==> config.mk <==
export PLATFORM = ihp-sg13g2
export DESIGN_NAME = pin_pattern_gen
export DESIGN_NICKNAME = d
export VERILOG_FILES = /design/src/rtl/pin_pattern_gen.sv
export SDC_FILE = /design/constraint.sdc
export NUM_CORES = 1
export LEC_CHECK = 0
export BUFFER_PORTS_ARGS = -buffer_cell sg13g2_buf_1
export CAP_MARGIN = 15
export CORE_ASPECT_RATIO = 0.9
export CORE_MARGIN = 24
export CORE_UTILIZATION = 51
export CTS_CLUSTER_SIZE = 5
export DETAILED_ROUTE_END_ITERATION = 12
export GPL_TIMING_DRIVEN = 0
export PLACE_DENSITY = 0.73
export SYNTH_ARGS = -nofsm -noshare
export SYNTH_HDL_FRONTEND = slang
export SYNTH_SLANG_ARGS = --single-unit
==> constraint.sdc <==
create_clock -name clk -period 2.6 [get_ports clk]
set_input_delay 0.39 -clock clk [delete_from_list [all_inputs] [get_ports clk]]
set_output_delay 0.39 -clock clk [all_outputs]
set_load 0.03 [all_outputs]
==> src/rtl/pin_pattern_gen.sv <==
// pin_pattern_gen: board I/O pattern generator for pin-map bring-up.
// Drives N_PINS outputs with one of eight test patterns and advances the
// pattern once every PRESCALE clock cycles.
//
// Ports:
//   clk   - system clock, all state updates on the rising edge
//   rst   - asynchronous active-high reset
//   mode  - pattern select (0 high, 1 low, 2 walk-1, 3 walk-0, 4 count,
//           5 checkerboard, 6 blink, 7 bounce)
//   hold  - 1 freezes the pattern; the prescaler keeps running
//   pins  - registered pattern output, bit 0 = pin 0
//   tick  - one-cycle pulse in the cycle after each step edge
//   pos   - walking/bounce index in modes 2, 3, 7; 0 otherwise
module pin_pattern_gen #(
    parameter int unsigned N_PINS   = 40,
    parameter int unsigned PRESCALE = 12000000,
    parameter int unsigned POS_W    = $clog2(N_PINS)
) (
    input  logic              clk,
    input  logic              rst,
    input  logic [2:0]        mode,
    input  logic              hold,
    output logic [N_PINS-1:0] pins,
    output logic              tick,
    output logic [POS_W-1:0]  pos
);

    localparam int unsigned CNT_W = 32;
    localparam int unsigned HALF  = (N_PINS + 1) / 2;

    localparam logic [CNT_W-1:0] CNT_LAST = CNT_W'(PRESCALE - 1);
    localparam logic [POS_W-1:0] POS_LAST = POS_W'(N_PINS - 1);
    localparam logic [POS_W-1:0] POS_PREV = POS_W'(N_PINS - 2);

    // Even-bit checkerboard mask (...0101), trimmed to N_PINS bits.
    localparam logic [2*HALF-1:0]  EVEN_REP  = {HALF{2'b01}};
    localparam logic [N_PINS-1:0]  EVEN_MASK = EVEN_REP[N_PINS-1:0];

    localparam logic [2:0] M_HIGH  = 3'd0;
    localparam logic [2:0] M_LOW   = 3'd1;
    localparam logic [2:0] M_WALK1 = 3'd2;
    localparam logic [2:0] M_WALK0 = 3'd3;
    localparam logic [2:0] M_COUNT = 3'd4;
    localparam logic [2:0] M_CHECK = 3'd5;
    localparam logic [2:0] M_BLINK = 3'd6;
    localparam logic [2:0] M_BOUNC = 3'd7;

    logic [CNT_W-1:0]  cnt_q, cnt_d;
    logic [2:0]        mode_q, mode_d;
    logic              init_q, init_d;
    logic [POS_W-1:0]  pos_q, pos_d;
    logic              dir_q, dir_d;
    logic              phase_q, phase_d;
    logic [N_PINS-1:0] val_q, val_d;
    logic [N_PINS-1:0] pins_d;
    logic              tick_d;
    logic [POS_W-1:0]  pos_out_d;
    logic              load_c;

    // Output pattern as a pure function of the pattern state.
    function automatic logic [N_PINS-1:0] pattern(
        input logic [2:0]        m,
        input logic [POS_W-1:0]  p,
        input logic              ph,
        input logic [N_PINS-1:0] v
    );
        logic [N_PINS-1:0] one_hot;
        logic [N_PINS-1:0] res;
        one_hot = N_PINS'(1) << p;
        res     = '0;
        case (m)
            M_HIGH:  res = '1;
            M_LOW:   res = '0;
            M_WALK1: res = one_hot;
            M_WALK0: res = ~one_hot;
            M_COUNT: res = v;
            M_CHECK: res = ph ? ~EVEN_MASK : EVEN_MASK;
            M_BLINK: res = ph ? '0 : '1;
            M_BOUNC: res = one_hot;
        endcase
        return res;
    endfunction

    // State register.
    always_ff @(posedge clk or posedge rst) begin
        if (rst) begin
            cnt_q   <= '0;
            mode_q  <= 3'd0;
            init_q  <= 1'b1;
            pos_q   <= '0;
            dir_q   <= 1'b1;
            phase_q <= 1'b0;
            val_q   <= '0;
            pins    <= '0;
            tick    <= 1'b0;
            pos     <= '0;
        end else begin
            cnt_q   <= cnt_d;
            mode_q  <= mode_d;
            init_q  <= init_d;
            pos_q   <= pos_d;
            dir_q   <= dir_d;
            phase_q <= phase_d;
            val_q   <= val_d;
            pins    <= pins_d;
            tick    <= tick_d;
            pos     <= pos_out_d;
        end
    end

    // Next-state: load beats step, step beats free-running count.
    always_comb begin
        cnt_d   = cnt_q + CNT_W'(1);
        tick_d  = 1'b0;
        mode_d  = mode_q;
        init_d  = init_q;
        pos_d   = pos_q;
        dir_d   = dir_q;
        phase_d = phase_q;
        val_d   = val_q;
        load_c  = init_q || (mode != mode_q);

        if (load_c) begin
            mode_d  = mode;
            init_d  = 1'b0;
            cnt_d   = '0;
            pos_d   = '0;
            dir_d   = 1'b1;
            phase_d = 1'b0;
            val_d   = '0;
        end else if (cnt_q == CNT_LAST) begin
            cnt_d  = '0;
            tick_d = 1'b1;
            if (!hold) begin
                case (mode_q)
                    M_WALK1, M_WALK0: begin
                        pos_d = (pos_q == POS_LAST) ? '0 : pos_q + POS_W'(1);
                    end
                    M_COUNT: begin
                        val_d = val_q + N_PINS'(1);
                    end
                    M_CHECK, M_BLINK: begin
                        phase_d = ~phase_q;
                    end
                    M_BOUNC: begin
                        // Reflect at the ends so each endpoint is shown once.
                        if (dir_q) begin
                            if (pos_q == POS_LAST) begin
                                dir_d = 1'b0;
                                pos_d = POS_PREV;
                            end else begin
                                pos_d = pos_q + POS_W'(1);
                            end
                        end else begin
                            if (pos_q == '0) begin
                                dir_d = 1'b1;
                                pos_d = POS_W'(1);
                            end else begin
                                pos_d = pos_q - POS_W'(1);
                            end
                        end
                    end
                    default: begin
                    end
                endcase
            end
        end
    end

    // Output next values derived from the next pattern state.
    always_comb begin
        pins_d    = pattern(mode_d, pos_d, phase_d, val_d);
        pos_out_d = '0;
        if (mode_d == M_WALK1 || mode_d == M_WALK0 || mode_d == M_BOUNC) begin
            pos_out_d = pos_d;
        end
    end

endmodule

### Word-level counts from Yosys, hierarchy flattened

Cells that the tools add are included.

* $add $sub $neg: 4
* equal/unequal tests: 17
* shift operators: 1
* muxes and demuxes: 32
* bitwise logic cells: 2
* reduce and logical (&&, ||, !) cells: 11

Operators with widths (number)
* 40-bit case mux with 7 select lines: 1
* 40-bit 2-to-1 mux: 6
* 32-bit 2-to-1 mux: 2
* 6-bit 2-to-1 mux: 8
* 40-bit by 1-bit adder with 40-bit output, second input constant: 1
* 40-bit NOT: 1
* 1-bit by 6-bit left shift with 40-bit output, first input constant: 1
* 32-bit by 1-bit adder with 32-bit output, second input constant: 1
* 32-bit by 24-bit equality test with 1-bit output, second input constant: 1
* 3-bit equality test, second input constant: 8
* 1-bit 2-to-1 mux: 13
* 3-bit by 2-bit equality test with 1-bit output, second input constant: 4
* 6-bit case mux with 2 select lines: 1
* 6-bit by 1-bit adder with 6-bit output, second input constant: 1
* 6-bit equality test, second input constant: 1
* 6-bit zero test: 1
* 2-bit OR reduction: 3
* 6-bit by 1-bit subtractor with 6-bit output, second input constant: 1
* 2-bit nonzero test: 2
* 3-bit by 1-bit equality test with 1-bit output, second input constant: 1
* 3-bit zero test: 1
* 1-bit logical OR: 3
* 3-bit 2-to-1 mux: 1
* 3-bit != test: 1
* other kinds (3): 3

* bits in registers: 131
* input bits: 6
* output and inout port bits: 47
* logic and storage cells: 77

### Depth between registers and ports, before layout

Gate-level depths: netlist of the first run.

* depth after elaboration: 10
* depth in mapped cells: 13
* depth with buffers taken out: 9

### Worst setup path before layout of the first run

OpenSTA, ideal clock, no wires.

* kind: register to register
* start: register cnt_q[25]
* end: register pins[11]
* library setup time: 0.130 ns
* arrival: 1.719 ns
* data required time: 2.470 ns
* path slack: 0.751 ns
* stages on the path, launching flop included: 12
* path through: dfrbpq_1 buf_16 nor4_2 nand4_1 or4_1 buf_8 a21o_1 buf_4 a221oi_1 nand4_1 mux2_1 nand3_1

* cells in the longest elaborated chain, start to end: 6
* elaborated cells on any way between the ends: 12
* those cells by class: eq/ne (1); shift (1); mux (9); bitwise (1)

Ends and longest elaborated chain
* from (decl): RTL line 48 `logic [CNT_W-1:0] cnt_q, cnt_d;`
* from (signal assigned): RTL line 98 `cnt_q <= cnt_d;`
* 32-bit by 24-bit equality test with 1-bit output (*): RTL line 131 `end else if (cnt_q == CNT_LAST) begin`
* 6-bit 2-to-1 mux: RTL line 131
* 6-bit 2-to-1 mux: RTL line 123 `if (load_c) begin`
* 1-bit by 6-bit left shift with 40-bit output: RTL line 69 `one_hot = N_PINS'(1) << p;`
* 40-bit NOT: RTL line 75 `M_WALK0: res = ~one_hot;`
* 40-bit case mux with 7 select lines (*): RTL line 71 `case (m)`
* net pins_d[11]: RTL line 55 `logic [N_PINS-1:0] pins_d;`
* to (signal assigned): RTL line 105 `pins <= pins_d;`
* to (decl): RTL line 23 `output logic [N_PINS-1:0] pins,`

Mark *: on every way through the listed nets, which the timed path passes. The rest lies on a longest branch.
A chain may end at the register's enable or synchronous reset.

### Worst setup path after layout of the first run

* start: register cnt_q[23]
* end: register pins[11]

The elaborated chain is that of the path after synthesis.

==> impl_metrics.json, run 1 <==
{
  "synth_top_area_cell": "dfrbpq_1",
  "final_hold_viol_count": 0,
  "cts_buffer_depth": 3,
  "drv_fanout": 1,
  "clock_skew_ns": 0.0129,
  "yosysMostFrequentCell": "dfrbpq_1",
  "clock_sinks": 131,
  "grt_pass1_vias": 6750,
  "layout_setup_ws_ns": 0.161,
  "wl_metal3_um": 13500,
  "drt_iter0_drc": 384,
  "worstPathRequired_ns": 2.80,
  "fin_nets": 1013,
  "cp_top_family": "simple AND/OR/NAND/NOR gates",
  "initial_utilization_pct": 53.0,
  "wl_metal2_um": 14500,
  "coreArea_um2": 26300,
  "status": "finished with violations",
  "grt-ovfl-total": 0,
  "power_frac_comb_pct": 4.8,
  "cp.arrival_ns": 2.64,
  "clkTransAtPathRegs_ns": 0.03,
  "die_w_um": 222,
  "root_buffer": "buf_8",
  "ys.flop_type": "dfrbpq_1",
  "gp_congestion": 0.500,
  "holdBufCountCts": 0,
  "syn_area_um2": 13900,
  "maxCapViolations": 0,
  "synth_area_per_cell_um2": 16.5,
  "grt_pass1_wl_um": 46300,
  "antenna_found_initial": 0,
  "ys_top_cells_by_area": "dfrbpq_1 (46%), nor2_1 (5.3%), xor2_1 (4.8%)",
  "violations": "max-fanout violations",
  "end_kind": "flop",
  "switching_share_pct": 16.7,
  "layout.cells.non_filler": 1008,
  "peakVddDrop_uv": 22800,
  "dp.cells": 954,
  "startpoint_type": "flop",
  "relSlewSlack_pct": 82.2,
  "worstSkewPairLatency_ns": 0.38,
  "cpMostUsedCell": "nand4_1",
  "dieArea_um2": 45500,
  "wl_metal4_um": 1340,
  "yosysSeqAreaShare_pct": 46.1,
  "io_buffer_count": 51,
  "cp_slowest_cell": "a221oi_1",
  "synth_commonest_cells": "dfrbpq_1 (131), nor2_1 (102), nand2_1 (53), nand4_1 (51)",
  "track_usage_pct": 8.84,
  "crit_type": "reg -> reg",
  "die_y_um": 205,
  "rsz0062_at_grt": "no",
  "drive_gt1_share_pct": 12.2,
  "yosys_register_bits": 131,
  "power.leakage_nw": 731,
  "fin_area_um2": 16300,
  "min_path_type": "in -> reg",
  "cts_made_buffers": 49,
  "crit_chain": "and4_2 > nand4_1 > or4_1 > buf_8 > buf_2 > a21o_1 > buf_4 > a221oi_1 > nand4_1 > mux2_1 > nand3_1",
  "syn2layout_area_growth_pct": 16.7,
  "setup_violations": 0,
  "synth_top_cell_area_share_pct": 46.1,
  "fp-row-count": 40,
  "max_freq_mhz": 410,
  "timing.setup.tns_ns": 0,
  "routed_wl_um": 29400,
  "synth-warning-count": 1,
  "critPathMaxStageDelay_ns": 0.36,
  "ant_nets": 0,
  "synthCells": 845,
  "synth.net_count": 851,
  "worst_slew_pin_slew_ns": 0.447,
  "yosysUniqueCellTypes": 41,
  "dpl_cell_area_um2": 14700,
  "tritoncts": "built",
  "pwr-share-seq_pct": 49.7,
  "clockPowerShare_pct": 45.5,
  "vias": 6555,
  "power.internal_mw": 4.68,
  "cp_max_fo": 8,
  "hpwl_um": 22800,
  "wl_per_cell_um": 29.1,
  "nWellTaps": 0,
  "powerDensity_nw_per_um2": 346,
  "period_share_pct": 93.8,
  "grt_max_degree": 17,
  "drc": 0,
  "io_pins": 53,
  "maxSlewViolCount": 0,
  "cts_htree_levels": 5,
  "pre_cts_slack_ns": -0.0921,
  "fillers": 1339,
  "vias_per_cell": 6.50,
  "crit_buf_inv": 3,
  "dr.max_layer_used": "Metal5",
  "dr.pass1.iters": 5,
  "antenna_cells": 0,
  "finalCriticalPeriod_ns": 2.44,
  "power.switching_mw": 0.937
}
-- area by class of cell --
type	count	area [µm²]	share of cell area [%]
Inverter	18	102	0.625
Sequential cell	131	6420	39.5
Timing Repair Buffer	111	809	4.98
Tie cell	1	7.26	0.0446
Clock inverter	3	16.3	0.100
Multi-Input combinational cell	612	6480	39.9
Buffer	83	918	5.65
Clock buffer	49	1500	9.25
-- power groups by stage --
stage	logic [mW]	clock network [mW]	registers, mW
final	0.272	2.56	2.79
after global routing	0.298	2.68	2.80
after CTS	0.274	2.58	2.79
after detailed placement	0.272	0	2.81
after global placement	0.251	0	2.82
after floorplan	0.111	0	2.87
-- state kept, by name (all words and copies together) (netlist names) --
register and cells:
pos 6, val_q 40, pos_q 6, cnt_q 32
init_q 1, pins 40, tick 1, mode_q 3
dir_q 1, phase_q 1
-- kinds of logic after synthesis --
logic type / synth area share (%)
AOI/OAI and AO/OA: 6.62
xor gates and xnor gates: 8.23
buffers and inverters: 7.31
DFF: 46.1
muxes: 2.08
other: 0.0521
and+or+nand+nor: 29.6
-- placed cells by master (no fill, tap or decap), types with 4 or more instances in the layout --
cell type  instances
o21ai_1           50
and3_1            14
nand3_1           50
nor3_1            21
a21oi_1           22
nand3b_1           4
and2_1            30
mux2_1            16
nand2b_1          19
a221oi_1           9
and4_1            19
nand2_1           53
or2_1              7
a21o_1             8
nor2b_1           11
xnor2_1           33
or3_1              7
buf_2             21
or4_1              4
buf_1            151
buf_16            17
buf_4             10
buf_8             43
and4_2             5
xor2_1            46
nor3_2             5
nor4_2            11
nor2_1           102
nor4_1             4
inv_1             19
dfrbpq_1         131
nand4_1           51
nand2_2            4
-- metrics by stage --
| stage | util (%) | hold slack, ns | power, mW |
|---|---|---|---|
| 5_1_grt | 61.9 | 0.0906 | 5.78 |
| 4_1_cts | 61.8 | 0.0861 | 5.65 |
| 3_5_place_dp | 56.0 | 0.309 | 3.09 |
| 3_3_place_gp | 54.4 | 0.304 | 3.07 |
| 6_report | 61.9 | 0.114 | 5.62 |
| 2_1_floorplan | - | 0.281 | 2.99 |
-- path summary, 6_finish.rpt --
check	startpoint	endpoint	slack, ns	depth (start not counted)
worst max-delay path	cnt_q[23]	pins[11]	0.16	11
worst min-delay path	mode[1]	mode_q[1]	0.11	1
worst max register to register	cnt_q[23]	pins[11]	0.16	11
worst min register to register	cnt_q[0]	cnt_q[0]	0.31	1
max in group asynchronous	rst	pos_q[3]	1.52	6
min in group asynchronous	rst	val_q[34]	0.40	3
-- per-layer routing --
| metal | GRT usage (%) | up-vias |
|---|---|---|
| Metal2 | 20.9 | 3031 |
| Metal1 | - | 3336 |
| Metal5 | 0 | - |
| Metal3 | 14.7 | 182 |
| Metal4 | 0.404 | 6 |
-- repair_timing --
action	4_1_cts	5_1_grt
setup endpoints to repair	0	12
gates resized for setup	0	2
setup buffers	0	2
No activity file was read; power rests on OpenSTA's default activity.
==> run 2, diff against run 1 <==
--- a/config.mk
+++ b/config.mk
@@ -13,7 +13,7 @@
 export CTS_CLUSTER_SIZE = 5
 export DETAILED_ROUTE_END_ITERATION = 12
 export GPL_TIMING_DRIVEN = 0
-export PLACE_DENSITY = 0.73
+export PLACE_DENSITY = 0.71
 export SYNTH_ARGS = -nofsm -noshare
 export SYNTH_HDL_FRONTEND = slang
 export SYNTH_SLANG_ARGS = --single-unit
==> constraint.sdc (replaced) <==
create_clock -name clk -period 2.5 [get_ports clk]
set_input_delay 0.375 -clock clk [delete_from_list [all_inputs] [get_ports clk]]
set_output_delay 0.375 -clock clk [all_outputs]
set_load 0.03 [all_outputs]
==> run 2 against run 1 <==
The flow still finishes with violations (max-fanout violations). Via count rose by 1.7%. Final area up 0.34%. Critical path type unchanged. Die area unchanged.
==> impl_metrics.json, run 2 (synthesis results as in run 1) <==
{
  "status": "finished with violations",
  "violations": "max-fanout violations",
  "ant_nets": 0,
  "antenna_cells": 0,
  "seqCellArea_um2": 6420,
  "clkTransAtPathRegs_ns": 0.03,
  "vias_per_cell": 6.57,
  "tritoncts": "built",
  "antenna_found_initial": 0,
  "root_buffer": "buf_8",
  "fin_util_pct": 62.1,
  "fin_hold_ws_ns": 0.100,
  "worst_r2r_endpoint": "pins[24]",
  "syn2layout_area_growth_pct": 17.1,
  "dp.cells": 955,
  "holdBufCountCts": 0,
  "maxCapViolations": 0,
  "dr.pass1.iters": 4,
  "period_share_pct": 94.4,
  "drv_fanout": 1,
  "hpwl_um": 22600,
  "coreArea_um2": 26300,
  "startpoint_type": "flop",
  "power.leakage_nw": 726,
  "crit_type": "reg -> reg",
  "grt-ovfl-total": 0,
  "worstPathRequired_ns": 2.72,
  "drive_gt1_share_pct": 12.3,
  "grt_pass1_vias": 6694,
  "die_y_um": 205,
  "layout_setup_ws_ns": 0.140,
  "die_w_um": 222,
  "worstSkewPairLatency_ns": 0.37,
  "routed_wl_um": 29400,
  "nWellTaps": 0,
  "track_usage_pct": 8.77,
  "relSlewSlack_pct": 82.0,
  "io_pins": 53,
  "finalCriticalPeriod_ns": 2.36,
  "maxSlewViolCount": 0,
  "fillers": 1336,
  "mostFrequentLayoutCells": "buf_1 (156), dfrbpq_1 (131), nor2_1 (102)",
  "gp_congestion": 0.496,
  "design_power_total_mw": 5.86,
  "setup_violations": 0,
  "drc": 0,
  "end_kind": "flop",
  "timing.rr.start": "cnt_q[18]",
  "initial_utilization_pct": 53.0,
  "dieArea_um2": 45500,
  "clock_sinks": 131,
  "cp.arrival_ns": 2.58,
  "grt_max_degree": 17,
  "cts_buffer_depth": 3,
  "r2r_slack_ns": 0.14,
  "drt_iter0_drc": 387,
  "fp-row-count": 40,
  "io_buffer_count": 51,
  "largestRegisters": "pins x40, val_q x40, cnt_q x32",
  "peakVddDrop_uv": 11000,
  "worst-r2r-cell-count": 13,
  "worst_slew_pin_slew_ns": 0.451,
  "min_path_type": "in -> reg",
  "clock_skew_ns": 0.0134,
  "hold_path_depth": 1,
  "layout.cells.non_filler": 1015,
  "final_common_cell": "buf_1",
  "max_freq_mhz": 424,
  "wl_per_cell_um": 29.0,
  "cp_max_fo": 8,
  "grt_pass1_wl_um": 46000,
  "vias": 6667,
  "final_hold_viol_count": 0,
  "multi_input_area_um2": 6480,
  "pre_cts_slack_ns": -0.182,
  "cts_made_buffers": 49,
  "fin_nets": 1020,
  "min-delay-start": "mode[1]",
  "whs_endpoint": "mode_q[1]",
  "powerDensity_nw_per_um2": 359,
  "cts_htree_levels": 5
}
==> run 2: cell count changes in the layout (fill, tap and decap cells not counted) <==
cell	previous run	this run
buf_2	21	23
buf_1	151	156
==> run 2: area by class of cell <==
type | instances | area share (%)
flip-flops and latches | 131 | 39.3
repair buffers | 118 | 5.29
plain buffers | 83 | 5.63
clock inverters | 3 | 0.100
multi-input cells | 612 | 39.7
tie cells | 1 | 0.0445
clock buffers | 49 | 9.22
inverters | 18 | 0.623
==> run 2: where the power goes <==
part	total, mW	switching, mW	internal, mW
Sequential	2.91	0.00855	2.90
Clock	2.68	0.777	1.90
Combinational	0.281	0.203	0.0783
Total	5.86	0.989	4.87
==> run 2: worst max-delay path by stage <==
stage / from / end / slack (ns) / depth (start not counted)
2_1_floorplan: cnt_q[25] / pins[11] / 0.65 / 11
3_3_place_gp: mode[0] / pins[11] / 0.16 / 12
3_5_place_dp: mode[1] / pins[30] / -0.18 / 15
4_1_cts: cnt_q[20] / pins[31] / 0.02 / 14
5_1_grt: mode_q[2] / pins[15] / -0.002 / 14
6_report: cnt_q[18] / pins[24] / 0.14 / 13
==> run 2: worst max-delay path, stage by stage (launching register included) <==
cell and delay, ns:
dfrbpq_1 0.23, and4_2 0.21, nand4_1 0.18, or4_1 0.26
buf_8 0.09, buf_2 0.14, or3_1 0.18, a221oi_1 0.19
buf_2 0.16, buf_8 0.09, buf_2 0.13, nand2_2 0.09
o21ai_1 0.10, nand4_1 0.15
==> run 2: routing by layer <==
layer   vias up  GRT usage, %  routed length (µm)
Metal1     3351             -                   -
Metal2     3048          20.8               14300
Metal3      252          14.7               13600
Metal4       16         0.135                1340
Metal5        -        0.0309                 135
==> run 2: stage by stage <==
| stage | instance area, µm² | TNS, ns |
|---|---|---|
| final | 16300 | 0 |
| after global routing | 16300 | -0.00161 |
| after CTS | 16300 | 0 |
| after detailed placement | 14700 | -3.23 |
| after global placement | 14300 | 0 |
| after floorplan | 13900 | 0 |
==> run 2: what timing repair did <==
item / 4_1_cts / 5_1_grt
gates resized for setup: 0 / 4
cloned: 0 / 0
pin swaps: 1 / 3
setup buffers: 1 / 7
endpoints found under the setup margin: 9 / 30
==> run 3, diff against run 2 <==
--- a/config.mk
+++ b/config.mk
@@ -9,11 +9,12 @@
 export CAP_MARGIN = 15
 export CORE_ASPECT_RATIO = 0.9
 export CORE_MARGIN = 24
-export CORE_UTILIZATION = 51
+export CORE_UTILIZATION = 55
+export CTS_CLUSTER_DIAMETER = 60
 export CTS_CLUSTER_SIZE = 5
 export DETAILED_ROUTE_END_ITERATION = 12
 export GPL_TIMING_DRIVEN = 0
-export PLACE_DENSITY = 0.71
+export PLACE_DENSITY = 0.75
 export SYNTH_ARGS = -nofsm -noshare
 export SYNTH_HDL_FRONTEND = slang
 export SYNTH_SLANG_ARGS = --single-unit
==> run 3 against run 2 <==
The run still ends with max-fanout violations unresolved. Routed wire length shrank 0.30%. Critical path type unchanged. Critical endpoint unchanged. Hold slack improved by 0.0086 ns. Largest cell class unchanged. Die area is 5.7% lower. Via count is 0.67% higher.
==> impl_metrics.json, run 3 (synthesis results as in run 1) <==
{
  "status": "finished with violations",
  "violations": "max-fanout violations",
  "antenna_cells": 0,
  "crit_type": "reg -> reg",
  "rsz0062_at_grt": "no",
  "pre_cts_slack_ns": -0.178,
  "fp-row-count": 39,
  "critPathLaunch": "cnt_q[20]",
  "end_kind": "flop",
  "final_hold_viol_count": 0,
  "dpl_cell_area_um2": 14700,
  "drive_gt1_share_pct": 12.3,
  "cp_max_fo": 8,
  "die_y_um": 199,
  "timing.rr.start": "cnt_q[20]",
  "mostFrequentLayoutCells": "buf_1 (155), dfrbpq_1 (131), nor2_1 (102)",
  "min_path_type": "in -> reg",
  "fillers": 1182,
  "syn2layout_area_growth_pct": 17.1,
  "dieArea_um2": 42900,
  "initial_utilization_pct": 56.4,
  "grt_pass1_vias": 6736,
  "dr.pass1.iters": 4,
  "root_buffer": "buf_8",
  "r2r_slack_ns": 0.12,
  "dp.cells": 954,
  "fin_hold_ws_ns": 0.109,
  "coreArea_um2": 24700,
  "critPathMaxStageDelay_ns": 0.23,
  "fin_nets": 1019,
  "startpoint_type": "flop",
  "worst-r2r-cell-count": 14,
  "maxSlewViolCount": 0,
  "grt_max_degree": 17,
  "final_common_cell": "buf_1",
  "routed_wl_um": 29400,
  "clkTransAtPathRegs_ns": 0.02,
  "fin_area_um2": 16300,
  "crit_chain": "buf_8 > and4_2 > nand4_1 > or4_1 > buf_8 > buf_2 > or3_1 > a221oi_1 > buf_2 > buf_8 > buf_2 > nand2_2 > o21ai_1 > nand4_1",
  "worstSkewPairLatency_ns": 0.37,
  "period_share_pct": 95.3,
  "endpoint": "pins[24]",
  "nWellTaps": 0,
  "track_usage_pct": 9.27,
  "drt_iter0_drc": 528,
  "min-delay-start": "mode[1]",
  "grt-ovfl-total": 0,
  "cp_slowest_cell": "or4_1",
  "drc": 0,
  "worst_r2r_endpoint": "pins[24]",
  "wl_per_cell_um": 28.9,
  "ant_nets": 0,
  "maxCapViolations": 0,
  "worstPathRequired_ns": 2.71,
  "setup_violations": 0,
  "max_freq_mhz": 420,
  "power.leakage_nw": 635,
  "gp_congestion": 0.515,
  "largestRegisters": "pins x40, val_q x40, cnt_q x32",
  "die_w_um": 216,
  "io_buffer_count": 51,
  "cts_htree_levels": 5,
  "cts_buffer_depth": 3,
  "clock_sinks": 131,
  "layout.cells.non_filler": 1014,
  "clock_skew_ns": 0.0111,
  "layout_setup_ws_ns": 0.118,
  "vias_per_cell": 6.62,
  "cts_made_buffers": 49,
  "drv_fanout": 1,
  "hpwl_um": 22600,
  "relSlewSlack_pct": 81.1,
  "hold_path_depth": 1,
  "antenna_found_initial": 0,
  "finalCriticalPeriod_ns": 2.38,
  "tritoncts": "built",
  "powerDensity_nw_per_um2": 359,
  "grt_pass1_wl_um": 45700,
  "io_pins": 53,
  "cp.arrival_ns": 2.59,
  "peakVddDrop_uv": 9690,
  "vias": 6712,
  "worst_slew_pin_slew_ns": 0.474
}
## run 3: cell count changes in the layout (fill, tap and decap cells not counted)
cell   before  now
buf_1     156  155
## run 3: routing by layer
metal	routed length (µm)	vias up	track usage [%]
Metal4	1370	8	0.299
Metal2	14400	3087	21.8
Metal5	105	-	0
Metal1	-	3354	-
Metal3	13400	263	15.6
## run 3: how the worst min path moves through the flow
| stage | slack, ns | to |
|---|---|---|
| final | 0.11 | mode_q[1] |
| after global routing | 0.1 | mode_q[0] |
| after CTS | 0.1 | mode_q[1] |
| after detailed placement | 0.30 | cnt_q[0] |
| after global placement | 0.31 | cnt_q[0] |
| after floorplan | 0.28 | cnt_q[0] |
## run 3: stage by stage
| step | power [mW] | utilization (%) | TNS, ns |
|---|---|---|---|
| after floorplan | 3.10 | - | 0 |
| after global placement | 3.19 | 57.9 | 0 |
| after detailed placement | 3.21 | 59.6 | -3.02 |
| after CTS | 5.86 | 65.8 | 0 |
| after global routing | 6.00 | 66.0 | 0 |
| final | 5.85 | 66.0 | 0 |
## run 3: power breakdown
group	total (mW)	switching, mW	internal, mW
clock	2.66	0.761	1.90
combinational	0.282	0.204	0.0780
sequential	2.91	0.00869	2.90
## run 3: what timing repair did
action	in CTS	in global routing
hold buffers	0	0
pin swaps	2	2
gates resized for setup	0	4
setup buffers	1	7
endpoints found under the setup margin	8	22
gates cloned	0	0
## run 3: final cells by class
type | instances | area, µm² | share of cell area [%]
tie cells | 1 | 7.26 | 0.0445
flip-flops and latches | 131 | 6420 | 39.4
clock buffers | 49 | 1500 | 9.23
inverters | 18 | 102 | 0.623
clock inverters | 3 | 16.3 | 0.100
plain buffers | 83 | 918 | 5.63
multi-input cells | 612 | 6480 | 39.8
repair buffers | 117 | 856 | 5.25
## run 3: critical path, delay by kind of cell (launching register included)
| kind | cells | cell delay, ns |
|---|---|---|
| AOI/OAI and AO/OA | 2 | 0.31 |
| buffers and inverters | 6 | 0.68 |
| DFF | 1 | 0.18 |
| and+or+nand+nor | 6 | 1.05 |
